### src/rtl/acc_pkg.sv
// Shared constants for the accumulator core control: opcodes, ALU operations,
// datapath select encodings, FSM state codes and the instruction class type.
package acc_pkg;

  localparam logic [3:0] OP_ADD  = 4'h0;
  localparam logic [3:0] OP_SUB  = 4'h1;
  localparam logic [3:0] OP_AND  = 4'h2;
  localparam logic [3:0] OP_OR   = 4'h3;
  localparam logic [3:0] OP_XOR  = 4'h4;
  localparam logic [3:0] OP_SLL  = 4'h5;
  localparam logic [3:0] OP_SRL  = 4'h6;
  localparam logic [3:0] OP_SRA  = 4'h7;
  localparam logic [3:0] OP_BEQ  = 4'h8;
  localparam logic [3:0] OP_BNE  = 4'h9;
  localparam logic [3:0] OP_BLT  = 4'hA;
  localparam logic [3:0] OP_BGE  = 4'hB;
  localparam logic [3:0] OP_LW   = 4'hC;
  localparam logic [3:0] OP_SW   = 4'hD;
  localparam logic [3:0] OP_LI   = 4'hE;
  localparam logic [3:0] OP_HALT = 4'hF;

  // ALU operation codes line up with the opcodes for ALU and branch instructions.
  localparam logic [3:0] ALU_ADD = 4'h0;
  localparam logic [3:0] ALU_SUB = 4'h1;
  localparam logic [3:0] ALU_AND = 4'h2;
  localparam logic [3:0] ALU_OR  = 4'h3;
  localparam logic [3:0] ALU_XOR = 4'h4;
  localparam logic [3:0] ALU_SLL = 4'h5;
  localparam logic [3:0] ALU_SRL = 4'h6;
  localparam logic [3:0] ALU_SRA = 4'h7;
  localparam logic [3:0] ALU_BEQ = 4'h8;
  localparam logic [3:0] ALU_BNE = 4'h9;
  localparam logic [3:0] ALU_BLT = 4'hA;
  localparam logic [3:0] ALU_BGE = 4'hB;

  localparam logic [1:0] SRCA_ACC  = 2'd0;
  localparam logic [1:0] SRCA_PC   = 2'd1;
  localparam logic [1:0] SRCA_ZERO = 2'd2;

  localparam logic [1:0] SRCB_IMM  = 2'd0;
  localparam logic [1:0] SRCB_ONE  = 2'd1;
  localparam logic [1:0] SRCB_ZERO = 2'd2;

  localparam logic ACC_FROM_ALU = 1'b0;
  localparam logic ACC_FROM_MEM = 1'b1;

  localparam logic ADDR_PC  = 1'b0;
  localparam logic ADDR_IMM = 1'b1;

  typedef logic [2:0] acc_state_t;

  localparam acc_state_t S_FETCH  = 3'd0;
  localparam acc_state_t S_DECODE = 3'd1;
  localparam acc_state_t S_EXEC   = 3'd2;
  localparam acc_state_t S_MEM    = 3'd3;
  localparam acc_state_t S_BR_CMP = 3'd4;
  localparam acc_state_t S_BR_TGT = 3'd5;
  localparam acc_state_t S_HALT   = 3'd6;
  localparam acc_state_t S_FAULT  = 3'd7;

  typedef enum logic [2:0] {
    CLS_ALU    = 3'd0,
    CLS_LI     = 3'd1,
    CLS_LOAD   = 3'd2,
    CLS_STORE  = 3'd3,
    CLS_BRANCH = 3'd4,
    CLS_HALT   = 3'd5
  } acc_class_t;

endpackage

### src/rtl/acc_ctrl_decode.sv
// Combinational opcode classifier used by the accumulator control FSM.
module acc_ctrl_decode
  import acc_pkg::*;
(
  input  logic [3:0] opcode,
  output acc_class_t cls
);

  always_comb begin
    cls = CLS_HALT;
    case (opcode)
      OP_LW:   cls = CLS_LOAD;
      OP_SW:   cls = CLS_STORE;
      OP_LI:   cls = CLS_LI;
      OP_HALT: cls = CLS_HALT;
      default: cls = opcode[3] ? CLS_BRANCH : CLS_ALU;
    endcase
  end

endmodule

### src/rtl/acc_ctrl_fsm.sv
// Multi-cycle control FSM for the 16-bit accumulator core.
// Define ACC_CTRL_PERF_EN to add the InstRetired counter output.
module acc_ctrl_fsm
  import acc_pkg::*;
#(
  parameter int ACK_TIMEOUT = 255,
  parameter int TMR_W       = 8
) (
  input  logic        CLK,
  input  logic        RST_N,
  input  logic [15:0] Instr,
  input  logic        ShouldBranch,
  input  logic        MemAck,
  output logic [3:0]  ALUOp,
  output logic [1:0]  ALUSrcA,
  output logic [1:0]  ALUSrcB,
  output logic        AccSrc,
  output logic        AccWrite,
  output logic        PCWrite,
  output logic        IRWrite,
  output logic        MemReq,
  output logic        MemWE,
  output logic        MemAddrSel,
  output logic        Halted,
  output logic        Fault
`ifdef ACC_CTRL_PERF_EN
  ,
  output logic [15:0] InstRetired
`endif
);

  localparam logic [TMR_W-1:0] TO_LAST =
    (ACK_TIMEOUT == 0) ? '0 : TMR_W'(ACK_TIMEOUT - 1);

  acc_state_t       state, state_nxt;
  acc_class_t       cls;
  logic [3:0]       opcode;
  logic             started;
  logic             taken;
  logic [TMR_W-1:0] wait_cnt;
  logic             req, ack, timeout;
  logic             unused_imm;

  assign opcode     = Instr[15:12];
  // The immediate field only feeds the datapath, never the control.
  assign unused_imm = ^Instr[11:0];

  acc_ctrl_decode u_decode (
    .opcode (opcode),
    .cls    (cls)
  );

  // started keeps MemReq low in the first FETCH cycle after reset.
  assign req     = started && (state == S_FETCH || state == S_MEM);
  assign ack     = req && MemAck;
  assign timeout = (ACK_TIMEOUT != 0) && req && !MemAck && (wait_cnt == TO_LAST);

  always_comb begin
    state_nxt = state;
    case (state)
      S_FETCH: begin
        if (ack)          state_nxt = S_DECODE;
        else if (timeout) state_nxt = S_FAULT;
      end
      S_DECODE: begin
        case (cls)
          CLS_ALU, CLS_LI:     state_nxt = S_EXEC;
          CLS_LOAD, CLS_STORE: state_nxt = S_MEM;
          CLS_BRANCH:          state_nxt = S_BR_CMP;
          default:             state_nxt = S_HALT;
        endcase
      end
      S_EXEC:   state_nxt = S_FETCH;
      S_MEM: begin
        if (ack)          state_nxt = S_FETCH;
        else if (timeout) state_nxt = S_FAULT;
      end
      S_BR_CMP: state_nxt = S_BR_TGT;
      S_BR_TGT: state_nxt = S_FETCH;
      default:  state_nxt = state;
    endcase
  end

  always_comb begin
    ALUOp      = ALU_ADD;
    ALUSrcA    = SRCA_ACC;
    ALUSrcB    = SRCB_IMM;
    AccSrc     = ACC_FROM_ALU;
    AccWrite   = 1'b0;
    PCWrite    = 1'b0;
    IRWrite    = 1'b0;
    MemReq     = 1'b0;
    MemWE      = 1'b0;
    MemAddrSel = ADDR_PC;
    Halted     = 1'b0;
    Fault      = 1'b0;
    case (state)
      S_FETCH: begin
        MemReq = req;
        if (ack) begin
          IRWrite = 1'b1;
          PCWrite = 1'b1;
          ALUSrcA = SRCA_PC;
          ALUSrcB = SRCB_ONE;
        end
      end
      S_EXEC: begin
        AccWrite = 1'b1;
        if (cls == CLS_LI) ALUSrcA = SRCA_ZERO;
        else               ALUOp   = opcode;
      end
      S_MEM: begin
        MemReq     = req;
        MemAddrSel = ADDR_IMM;
        MemWE      = req && (cls == CLS_STORE);
        if (ack && cls == CLS_LOAD) begin
          AccSrc   = ACC_FROM_MEM;
          AccWrite = 1'b1;
        end
      end
      S_BR_CMP: begin
        ALUOp   = opcode;
        ALUSrcB = SRCB_ZERO;
      end
      // ALUOut from BR_CMP is discarded; PC already holds fetch PC + 1.
      S_BR_TGT: begin
        ALUSrcA = SRCA_PC;
        PCWrite = taken;
      end
      S_HALT:  Halted = 1'b1;
      S_FAULT: Fault  = 1'b1;
      default: ;
    endcase
  end

  always_ff @(posedge CLK or negedge RST_N) begin
    if (!RST_N) begin
      state    <= S_FETCH;
      started  <= 1'b0;
      taken    <= 1'b0;
      wait_cnt <= '0;
    end else begin
      state   <= state_nxt;
      started <= 1'b1;
      if (state == S_BR_CMP) taken <= ShouldBranch;
      if (ack || (state_nxt != state && (state_nxt == S_FETCH || state_nxt == S_MEM)))
        wait_cnt <= '0;
      else if (req)
        wait_cnt <= wait_cnt + 1'b1;
    end
  end

`ifdef ACC_CTRL_PERF_EN
  logic retire;

  assign retire = (state != S_FETCH && state_nxt == S_FETCH) ||
                  (state == S_DECODE && state_nxt == S_HALT);

  always_ff @(posedge CLK or negedge RST_N) begin
    if (!RST_N)      InstRetired <= '0;
    else if (retire) InstRetired <= InstRetired + 16'd1;
  end
`endif

endmodule
### config.mk
export PLATFORM = asap7
export DESIGN_NAME = acc_ctrl_fsm
export DESIGN_NICKNAME = d
export VERILOG_FILES = /design/src/rtl/acc_pkg.sv /design/src/rtl/acc_ctrl_decode.sv /design/src/rtl/acc_ctrl_fsm.sv
export SDC_FILE = /design/constraint.sdc
export NUM_CORES = 1
export LEC_CHECK = 0
export ABC_AREA = 1
export BUFFER_PORTS_ARGS = -buffer_cell BUFx4_ASAP7_75t_R
export CAP_MARGIN = 5
export CORE_MARGIN = 1
export CORE_UTILIZATION = 40
export CORNER = BC
export CTS_BUF_LIST = BUFx8_ASAP7_75t_R
export DETAILED_ROUTE_END_ITERATION = 8
export GPL_TIMING_DRIVEN = 0
export MAX_ROUTING_LAYER = M5
export PLACE_DENSITY_LB_ADDON = 0.1
export SETUP_SLACK_MARGIN = 15.0
export SLEW_MARGIN = 20
export SYNTH_ARGS = -nofsm -noshare
export SYNTH_HDL_FRONTEND = slang
export SYNTH_SLANG_ARGS = --single-unit
### constraint.sdc
# times in ps, capacitances in fF
create_clock -name CLK -period 330 [get_ports CLK]
set_input_delay 49.5 -clock CLK [delete_from_list [all_inputs] [get_ports CLK]]
set_output_delay 49.5 -clock CLK [all_outputs]
set_load 2 [all_outputs]
==> reports/metrics.csv, run 1 <==
stage,metric,value,unit
power_and_ir_drop,sw power,0.2056,mW
detailed_routing,WL M2,123,um
detailed_routing,WL M4,17,um
die,Die ar.,71.47,um^2
sta,final hold vios,0,
cells_and_area,Layout Cells excl Fill,226,
die,I/O pin count,37,
detailed_routing,Max Used Layer,M5,
cells_and_area,Register Area,4.928,um^2
die,std cell rows,23,
logic_synthesis,synthesis-stage register bit count,13,
clocking,hold buffer count at CTS,0,
clocking,Post-CTS Setup Bufs,0,
sta,Total Neg Setup Slack,0,ps
logic_synthesis,post-synthesis instance area,16.67,um^2
setup_path,data arrival time at the worst-slack endpoint,200,ps
cells_and_area,Multi-input gate area,9.914,um^2
clocking,CTS buffer count,3,
cells_and_area,Area Growth Syn to Fin,28.96,%
detailed_routing,routed len/inst,1.319,um
sta,RSZ-0062 raised after global routing,false,
global_routing,gr usage total,7.420,%
global_routing,global route overflow,0,
global_routing,vias in the first global route,1187,
setup_path,Crit Reg-Reg Endpoint,wait_cnt[5],
detailed_routing,antenna-violating nets left,0,
cells_and_area,Ant. Diodes,0,
die,area of the core,39.91,um^2
setup_path,FF-to-FF setup slack,98,ps
global_routing,largest net degree at the start of global routing,14,
power_and_ir_drop,PwrDens,19660,nW/um^2
setup_path,Critical Path End Type,output port,
sta,skew final,0.8454,ps
die,Starting Density,41.76,%
power_and_ir_drop,switching share of power,48.66,%
global_routing,first-pass GRT wire length,506,um
clocking,CTS tree,built,
logic_synthesis,post-synthesis cell count,140,
setup_path,WP data required,281,ps
logic_synthesis,Post-synth ARST share,100.0,%
place,Routability Congestion,0.5313,
setup_path,Startpoint Class,flop,
die,die span in y,8.454,um
setup_path,worst-case reg-to-reg path depth,10,
clocking,clock slew at reported path FFs,9,ps
logic_synthesis,synth warn,1,
clocking,CTS Buffer Depth,2,
sta,min cycle time layout,249.7,ps
clocking,clk sinks,13,
place,IO Port Bufs,23,
sta,worst-margin pin slew,67.19,ps
detailed_routing,first-pass iteration count of the detailed router,2,
sta,Hold Slack,18.24,ps
setup_path,worst r2r src,state[2],
power_and_ir_drop,Comb pwr share,67.9,%
sta,Final setup violation count,0,
die,die width,8.454,um
clocking,Root Buffer,BUFx8,
power_and_ir_drop,maximum VDD drop,5.525,mV
power_and_ir_drop,clock network fraction of design power,14.7,%
worst_hold_path,Worst Hold Class,input pin to async pin,
flow_run,Max Cap Viol,0,
outcome,status,"finished, final reports clean",
detailed_routing,drt drc,0,
cells_and_area,Fillers,219,
power_and_ir_drop,Internal,0.2169,mW
cells_and_area,NumNets Final,201,
detailed_routing,final wirelength,298,um
logic_synthesis,prevailing post-synth register cell,DFFASRHQNx1,
sta,Tcrit/Tclk final,75.68,%
detailed_routing,initial DRC count,11,
logic_synthesis,Syn Area/Cell,0.1190,um^2
logic_synthesis,post-synthesis cell type count,26,
detailed_routing,vias,1262,
setup_path,worst setup path startpoint,state[0],
power_and_ir_drop,Reg power frac,17.4,%
sta,Slew Limit Fails,0,
sta,Max Clk Rate,4004,MHz
place,dpl cells,222,
setup_path,WS Path Type,flop to output port,
detailed_routing,M3 Routed Length,143,um
detailed_routing,routed vias/inst,5.584,
power_and_ir_drop,Leak,11.62,nW
clocking,"Clk Latency, worst-skew pair",32,ps
setup_path,CP Max Fanout,8,
cells_and_area,ratio of cells with drive above 1 in the final layout,31.11,%
clocking,post-CTS sizing,0,
place,hpwl dp,256.5,um
logic_synthesis,sequential-to-total area share from yosys stat,29.57,%
clocking,H-tree Lvls,1,
sta,Slew headroom,79.00,%
==> power groups by stage <==
stage          Combinational, mW  Sequential (mW)  Clock (mW)
6_report                   0.287           0.0737      0.0620
4_1_cts                    0.289           0.0738      0.0632
5_1_grt                    0.301           0.0744      0.0647
2_1_floorplan              0.232           0.0735           0
3_3_place_gp               0.287           0.0740           0
3_5_place_dp               0.289           0.0744           0
==> worst max-delay path: stages (launching register included) <==
cell and delay (ps):
DFFASRHQNx1 40, BUFx4f 19, INVx1 17, NAND3x1 18, AOI21x1 14, AND2x2 19
INVx1 10, OAI21x1 8, BUFx4 20
==> through the flow <==
stage	utilization (%)	setup slack (ps)	area [um^2]	total power, mW
after global placement	52.43	103.7	20.92	0.3606
after CTS	53.85	79.92	21.49	0.4259
final	53.85	80.27	21.49	0.4226
after floorplan	-	115.6	17.23	0.3060
after detailed placement	52.43	101.1	20.92	0.3630
after global routing	53.85	73.03	21.49	0.4399
==> flip-flops by register name, indices dropped and copies added, names as in the netlist <==
name,cells
taken,1
state,3
started,1
wait_cnt,8
==> cell usage in the layout, fill, tap and decap left out, drive strengths merged <==
cell type,count
AND2,10
AND3,4
AND4,1
AND5,1
AO21,4
AOI21,6
AOI22,1
BUF,32
DFFASRHQN,13
INV,26
NAND2,16
NAND3,2
NOR2,20
NOR3,1
OA21,5
OAI21,17
OR4,3
TIEHI,14
XOR2,4
==> how the worst max path moves through the flow <==
stage,endpoint,depth (start not counted)
floorplan,wait_cnt[1],10
global placement,wait_cnt[5],10
detailed placement,wait_cnt[5],10
CTS,AccWrite,8
global route,AccSrc,8
finish,AccWrite,8
==> per-layer routing <==
layer | track usage, % | vias up
M7 | - | -
M6 | - | 0
M5 | 1.701 | 0
M4 | 2.041 | 20
M3 | 11.12 | 51
M2 | 12.85 | 686
M1 | - | 505
==> synth_stat cells (2+ instances only) <==
library cell	instances	area [um^2]
OR4x2	2	0.2333
OA21x2	5	0.5103
AND3x1	4	0.3499
XOR2x2	4	0.6415
AOI21x1	6	0.6998
NOR2x1	19	1.662
BUFx2	3	0.2187
INVx1	24	1.050
NAND2x1	15	1.312
OAI21x1	17	1.983
DFFASRHQNx1	13	4.928
AO21x1	4	0.3499
BUFx6f	2	0.2916
NAND3x1	2	0.3208
AND2x2	9	0.7873
==> area by class of cell <==
cell class	count	share of cell area (%)
multi-input cells	95	46.13
flip-flops and latches	13	22.93
repair buffers	23	10.92
well taps	46	6.242
inverters	25	5.360
plain buffers	6	2.917
tie cells	14	2.849
clock buffers	3	2.442
clock inverters	1	0.2035
==> cell families after synthesis <==
| family | Yosys count | share of synthesized area, % |
|---|---|---|
| buf+inv | 31 | 10.67 |
| other cells | 1 | 0.2625 |
| flops | 13 | 29.57 |
| xor+xnor | 4 | 3.850 |
| simple gates | 58 | 33.51 |
| compound gates | 33 | 22.13 |
(Power assumes the default switching activity.)
==> run 2: changes to the inputs <==
==> constraint.sdc (replaced) <==
# times in ps, capacitances in fF
create_clock -name CLK -period 220 [get_ports CLK]
set_input_delay 33 -clock CLK [delete_from_list [all_inputs] [get_ports CLK]]
set_output_delay 33 -clock CLK [all_outputs]
set_load 2 [all_outputs]
==> reports/metrics.csv, run 2 (synthesis results as in run 1) <==
stage,metric,value,unit
outcome,status,"finished, final reports clean",
clocking,hold buffer count at CTS,0,
global_routing,global route overflow,0,
sta,skew final,0.7480,ps
clocking,CTS buffer count,3,
clocking,clock slew at reported path FFs,9,ps
flow_run,Max Cap Viol,0,
clocking,"Clk Latency, worst-skew pair",32,ps
power_and_ir_drop,total power,0.7979,mW
cells_and_area,NumNets Final,224,
detailed_routing,initial DRC count,7,
cells_and_area,Layout Cells excl Fill,249,
sta,Max Clk Rate,4549,MHz
die,Die ar.,71.47,um^2
cells_and_area,Fillers,232,
clocking,H-tree Lvls,1,
sta,Tcrit/Tclk final,99.92,%
setup_path,WP data required,187,ps
sta,Hold Slack,1.894,ps
sta,Total Neg Setup Slack,0,ps
clocking,CTS Buffer Depth,2,
cells_and_area,largest reg by FF count,wait_cnt,
global_routing,largest net degree at the start of global routing,14,
die,die span in y,8.454,um
sta,Slew Limit Fails,0,
place,hpwl dp,257.4,um
setup_path,Startpoint Class,flop,
clocking,CTS tree,built,
detailed_routing,routed len/inst,1.345,um
sta,Slew headroom,83.55,%
die,std cell rows,23,
cells_and_area,most frequent cells in the layout,"BUFx3 (22), INVx1 (21), NOR2x1 (17), OAI21x1 (17)",
sta,RSZ-0062 raised after global routing,true,
sta,worst-margin pin slew,52.66,ps
sta,final hold vios,0,
cells_and_area,Area Growth Syn to Fin,46.19,%
setup_path,worst-case reg-to-reg path depth,13,
clocking,clk sinks,13,
place,Routability Congestion,0.5403,
cells_and_area,ratio of cells with drive above 1 in the final layout,42.36,%
place,dpl cell area,20.92,um^2
cells_and_area,Largest regs,"wait_cnt (8), state (3)",
global_routing,gr usage total,7.997,%
die,Starting Density,41.76,%
detailed_routing,routed vias/inst,5.341,
place,dpl cells,222,
die,die width,8.454,um
detailed_routing,final wirelength,335,um
setup_path,data arrival time at the worst-slack endpoint,187,ps
power_and_ir_drop,Leak,14.72,nW
cells_and_area,Final Cell Area,24.36,um^2
setup_path,FF-to-FF setup slack,4,ps
detailed_routing,antenna-violating nets left,0,
cells_and_area,Ant. Diodes,0,
setup_path,Crit Reg-Reg Endpoint,wait_cnt[0],
clocking,Root Buffer,BUFx8,
cells_and_area,max reg flops,8,
sta,Final setup violation count,0,
setup_path,Critical Path End Type,output port,
setup_path,CP Max Fanout,5,
global_routing,first-pass GRT wire length,547,um
cells_and_area,"most common cell after layout, fill and taps aside",BUFx3,
detailed_routing,vias,1330,
detailed_routing,first-pass iteration count of the detailed router,2,
power_and_ir_drop,maximum VDD drop,9.189,mV
die,I/O pin count,37,
place,IO Port Bufs,23,
detailed_routing,drt drc,0,
global_routing,vias in the first global route,1291,
setup_path,worst r2r src,state[1],
power_and_ir_drop,PwrDens,32750,nW/um^2
worst_hold_path,Worst Hold Class,input pin to async pin,
die,area of the core,39.91,um^2
sta,min cycle time layout,219.8,ps
setup_path,WS Path Type,flop to output port,
==> run 2: cell types whose count changed in the layout (fill, tap and decap cells not counted), moves of 2 or more <==
cell,change
BUFx2,-2
BUFx3,+22
BUFx4,-8
BUFx4f,+4
BUFx6f,+7
INVx1,-4
INVx2,+4
NOR2x1,-2
NOR2x2,+2
==> run 2: cell type report <==
class                   count  area [um^2]  share of cell area [%]
multi-input cells          95        10.26                   42.13
well taps                  46        1.341                   5.506
clock buffers               3       0.5249                   2.154
flip-flops and latches     13        4.928                   20.23
clock inverters             1      0.04374                  0.1795
tie cells                  14       0.6124                   2.513
repair buffers             46        4.739                   19.45
plain buffers               6       0.6853                   2.813
inverters                  25        1.225                   5.027
==> run 2: power by group <==
part | internal, mW | switching, mW
sequential | 0.0959 | 0.0170
combinational | 0.284 | 0.308
clock | 0.0626 | 0.0306
total | 0.443 | 0.355
==> run 2: how the worst max path moves through the flow <==
stage | end | from | cells after the start
after CTS | PCWrite | state[0] | 7
after detailed placement | wait_cnt[2] | state[1] | 10
after global placement | wait_cnt[3] | state[1] | 10
after global routing | AccSrc | state[2] | 7
after floorplan | wait_cnt[1] | state[1] | 10
final | PCWrite | state[1] | 7
==> run 2: stage by stage <==
stage	setup WS (ps)	utilization (%)
detailed placement	-8.122	52.43
CTS	-0.1728	58.35
floorplan	7.564	-
global route	-4.343	61.05
finish	0.1655	61.05
global placement	-7.350	52.43
==> run 2: layer usage <==
| metal | GRT usage (%) | wire [um] |
|---|---|---|
| M3 | 12.04 | 162 |
| M5 | 1.890 | 19 |
| M7 | - | 0 |
| M4 | 2.701 | 24 |
| M6 | - | 0 |
| M2 | 13.28 | 128 |
==> run 2: worst max-delay path: stages, from the launching register on <==
cell	delay, ps
DFFASRHQNx1	42
BUFx6f	17
AND2x4	15
AND4x1	19
BUFx3	15
AO21x1	14
OA21x2	18
BUFx6f	12
==> run 2: what timing repair did <==
| action | in CTS | in global routing |
|---|---|---|
| resized for setup | 19 | 6 |
| cloned | 0 | 0 |
| pin swaps | 10 | 3 |
| endpoints found under the setup margin | 17 | 19 |
| setup buffers | 15 | 8 |
==> run 3: changes to the inputs <==
--- a/config.mk
+++ b/config.mk
@@ -13,11 +13,10 @@
 export CORNER = BC
 export CTS_BUF_LIST = BUFx8_ASAP7_75t_R
 export DETAILED_ROUTE_END_ITERATION = 8
-export GPL_TIMING_DRIVEN = 0
-export MAX_ROUTING_LAYER = M5
 export PLACE_DENSITY_LB_ADDON = 0.1
 export SETUP_SLACK_MARGIN = 15.0
 export SLEW_MARGIN = 20
 export SYNTH_ARGS = -nofsm -noshare
 export SYNTH_HDL_FRONTEND = slang
 export SYNTH_SLANG_ARGS = --single-unit
+export TNS_END_PERCENT = 30
==> reports/metrics.csv, run 3 (synthesis results as in run 1) <==
stage,metric,value,unit
sta,min cycle time layout,228.9,ps
sta,post-route worst setup slack,-8.894,ps
clocking,"Clk Latency, worst-skew pair",33,ps
flow_run,Max Cap Viol,0,
setup_path,FF-to-FF setup slack,7,ps
clocking,H-tree Lvls,1,
cells_and_area,Register Area,4.928,um^2
place,Routability Congestion,0.5035,
clocking,clk sinks,13,
cells_and_area,NumNets Final,227,
power_and_ir_drop,maximum VDD drop,8.515,mV
sta,Slew Limit Fails,0,
cells_and_area,Area Growth Syn to Fin,47.51,%
place,IO Port Bufs,24,
cells_and_area,max reg flops,8,
place,hpwl dp,275.8,um
die,Starting Density,41.76,%
die,I/O pin count,37,
detailed_routing,drt drc,0,
power_and_ir_drop,PwrDens,32400,nW/um^2
global_routing,vias in the first global route,1366,
die,die span in y,8.454,um
detailed_routing,final wirelength,343,um
cells_and_area,"most common cell after layout, fill and taps aside",BUFx3,
sta,Tcrit/Tclk final,104.0,%
clocking,clock slew at reported path FFs,9,ps
sta,worst-margin pin slew,50.73,ps
clocking,hold buffer count at CTS,0,
setup_path,WS Path Type,flop to output port,
place,pre-CTS setup slack,0.1407,ps
worst_hold_path,Worst Hold Class,input pin to async pin,
clocking,CTS buffer count,3,
global_routing,global route overflow,0,
detailed_routing,antenna-violating nets left,0,
detailed_routing,vias,1364,
setup_path,Startpoint Class,flop,
detailed_routing,Max Used Layer,M5,
global_routing,first-pass GRT wire length,579,um
setup_path,WP data required,187,ps
die,die width,8.454,um
detailed_routing,WL M4,26,um
clocking,CTS Buffer Depth,2,
detailed_routing,routed vias/inst,5.413,
die,area of the core,39.91,um^2
cells_and_area,most frequent cells in the layout,"BUFx3 (26), INVx1 (21), NOR2x1 (18)",
cells_and_area,Final Cell Area,24.58,um^2
detailed_routing,routed len/inst,1.361,um
sta,skew final,1.031,ps
detailed_routing,WL M2,132,um
power_and_ir_drop,Leak,15.30,nW
die,std cell rows,23,
cells_and_area,Ant. Diodes,0,
sta,Slew headroom,84.15,%
sta,Final setup violation count,6,
setup_path,Critical Path End Type,output port,
place,dpl cell area,21.42,um^2
detailed_routing,first-pass iteration count of the detailed router,2,
die,Die ar.,71.47,um^2
cells_and_area,Largest regs,"wait_cnt (8), state (3)",
clocking,CTS tree,built,
sta,RSZ-0062 raised after global routing,true,
clocking,Root Buffer,BUFx8,
cells_and_area,largest reg by FF count,wait_cnt,
detailed_routing,M3 Routed Length,162,um
cells_and_area,Final Util,61.60,%
outcome,failing checks,negative setup slack,
global_routing,gr usage total,6.573,%
detailed_routing,initial DRC count,6,
global_routing,largest net degree at the start of global routing,14,
sta,Max Clk Rate,4369,MHz
cells_and_area,Fillers,238,
sta,final hold vios,0,
setup_path,CP Max Fanout,4,
cells_and_area,ratio of cells with drive above 1 in the final layout,42.72,%
outcome,status,finished with violations,
setup_path,data arrival time at the worst-slack endpoint,196,ps
cells_and_area,Multi-input gate area,10.10,um^2
## run 3: cell types whose count changed in the layout (fill, tap and decap cells not counted), sizes merged
cell	delta
BUF	+3
## run 3: cell type report
class	count	share of cell area (%)
Clock buffer	3	2.135
Clock inverter	1	0.1779
Inverter	25	4.923
Multi-Input combinational cell	95	41.10
Sequential cell	13	20.05
Tap cell	46	5.457
Tie cell	14	2.491
Timing Repair Buffer	55	23.67
## run 3: worst max-delay path, stage by stage, from the launching register on
cell	delay (ps)
DFFASRHQNx1	53
BUFx3	24
AND4x1	25
BUFx3	16
AO21x1	14
OA21x2	18
BUFx6f	12
## run 3: repair_timing
item	4_1_cts	5_1_grt
setup buffers	16	4
pin swaps	7	12
gates cloned	0	0
gates resized for setup	25	1
setup endpoints to repair	24	22
## run 3: through the flow
stage                     setup TNS, ps  power (mW)  hold WS, ps  std cells
after floorplan                       0      0.4589        16.10        153
after global placement                0      0.5602        39.61        228
after detailed placement              0      0.5656        40.46        228
after CTS                        -22.24      0.7540        1.421        248
after global routing             -61.11      0.8258        1.606        252
final                            -29.55      0.7965        1.399        252
## run 3: report_power, final
part / leakage, nW / switching [mW] / internal [mW]
logic: 13.5 / 0.308 / 0.282
clock network: 0.473 / 0.0311 / 0.0626
registers: 1.38 / 0.0170 / 0.0959
total: 15.3 / 0.356 / 0.441
## run 3: path summary, 6_finish.rpt
path                       depth (start not counted)        start     endpoint
max in group asynchronous                          1        RST_N     state[0]
min in group CLK                                   3       MemAck  wait_cnt[3]
min                                                1        RST_N  wait_cnt[2]
min reg2reg                                        1  wait_cnt[3]  wait_cnt[3]
max reg2reg                                       10     state[2]  wait_cnt[5]
max                                                6     state[2]      PCWrite
## run 3: layer usage
| metal | vias up | track usage (%) |
|---|---|---|
| M4 | 21 | 2.581 |
| M1 | 556 | - |
| M7 | - | 0 |
| M5 | 0 | 2.647 |
| M6 | 0 | 0 |
| M2 | 731 | 14.17 |
| M3 | 56 | 12.83 |
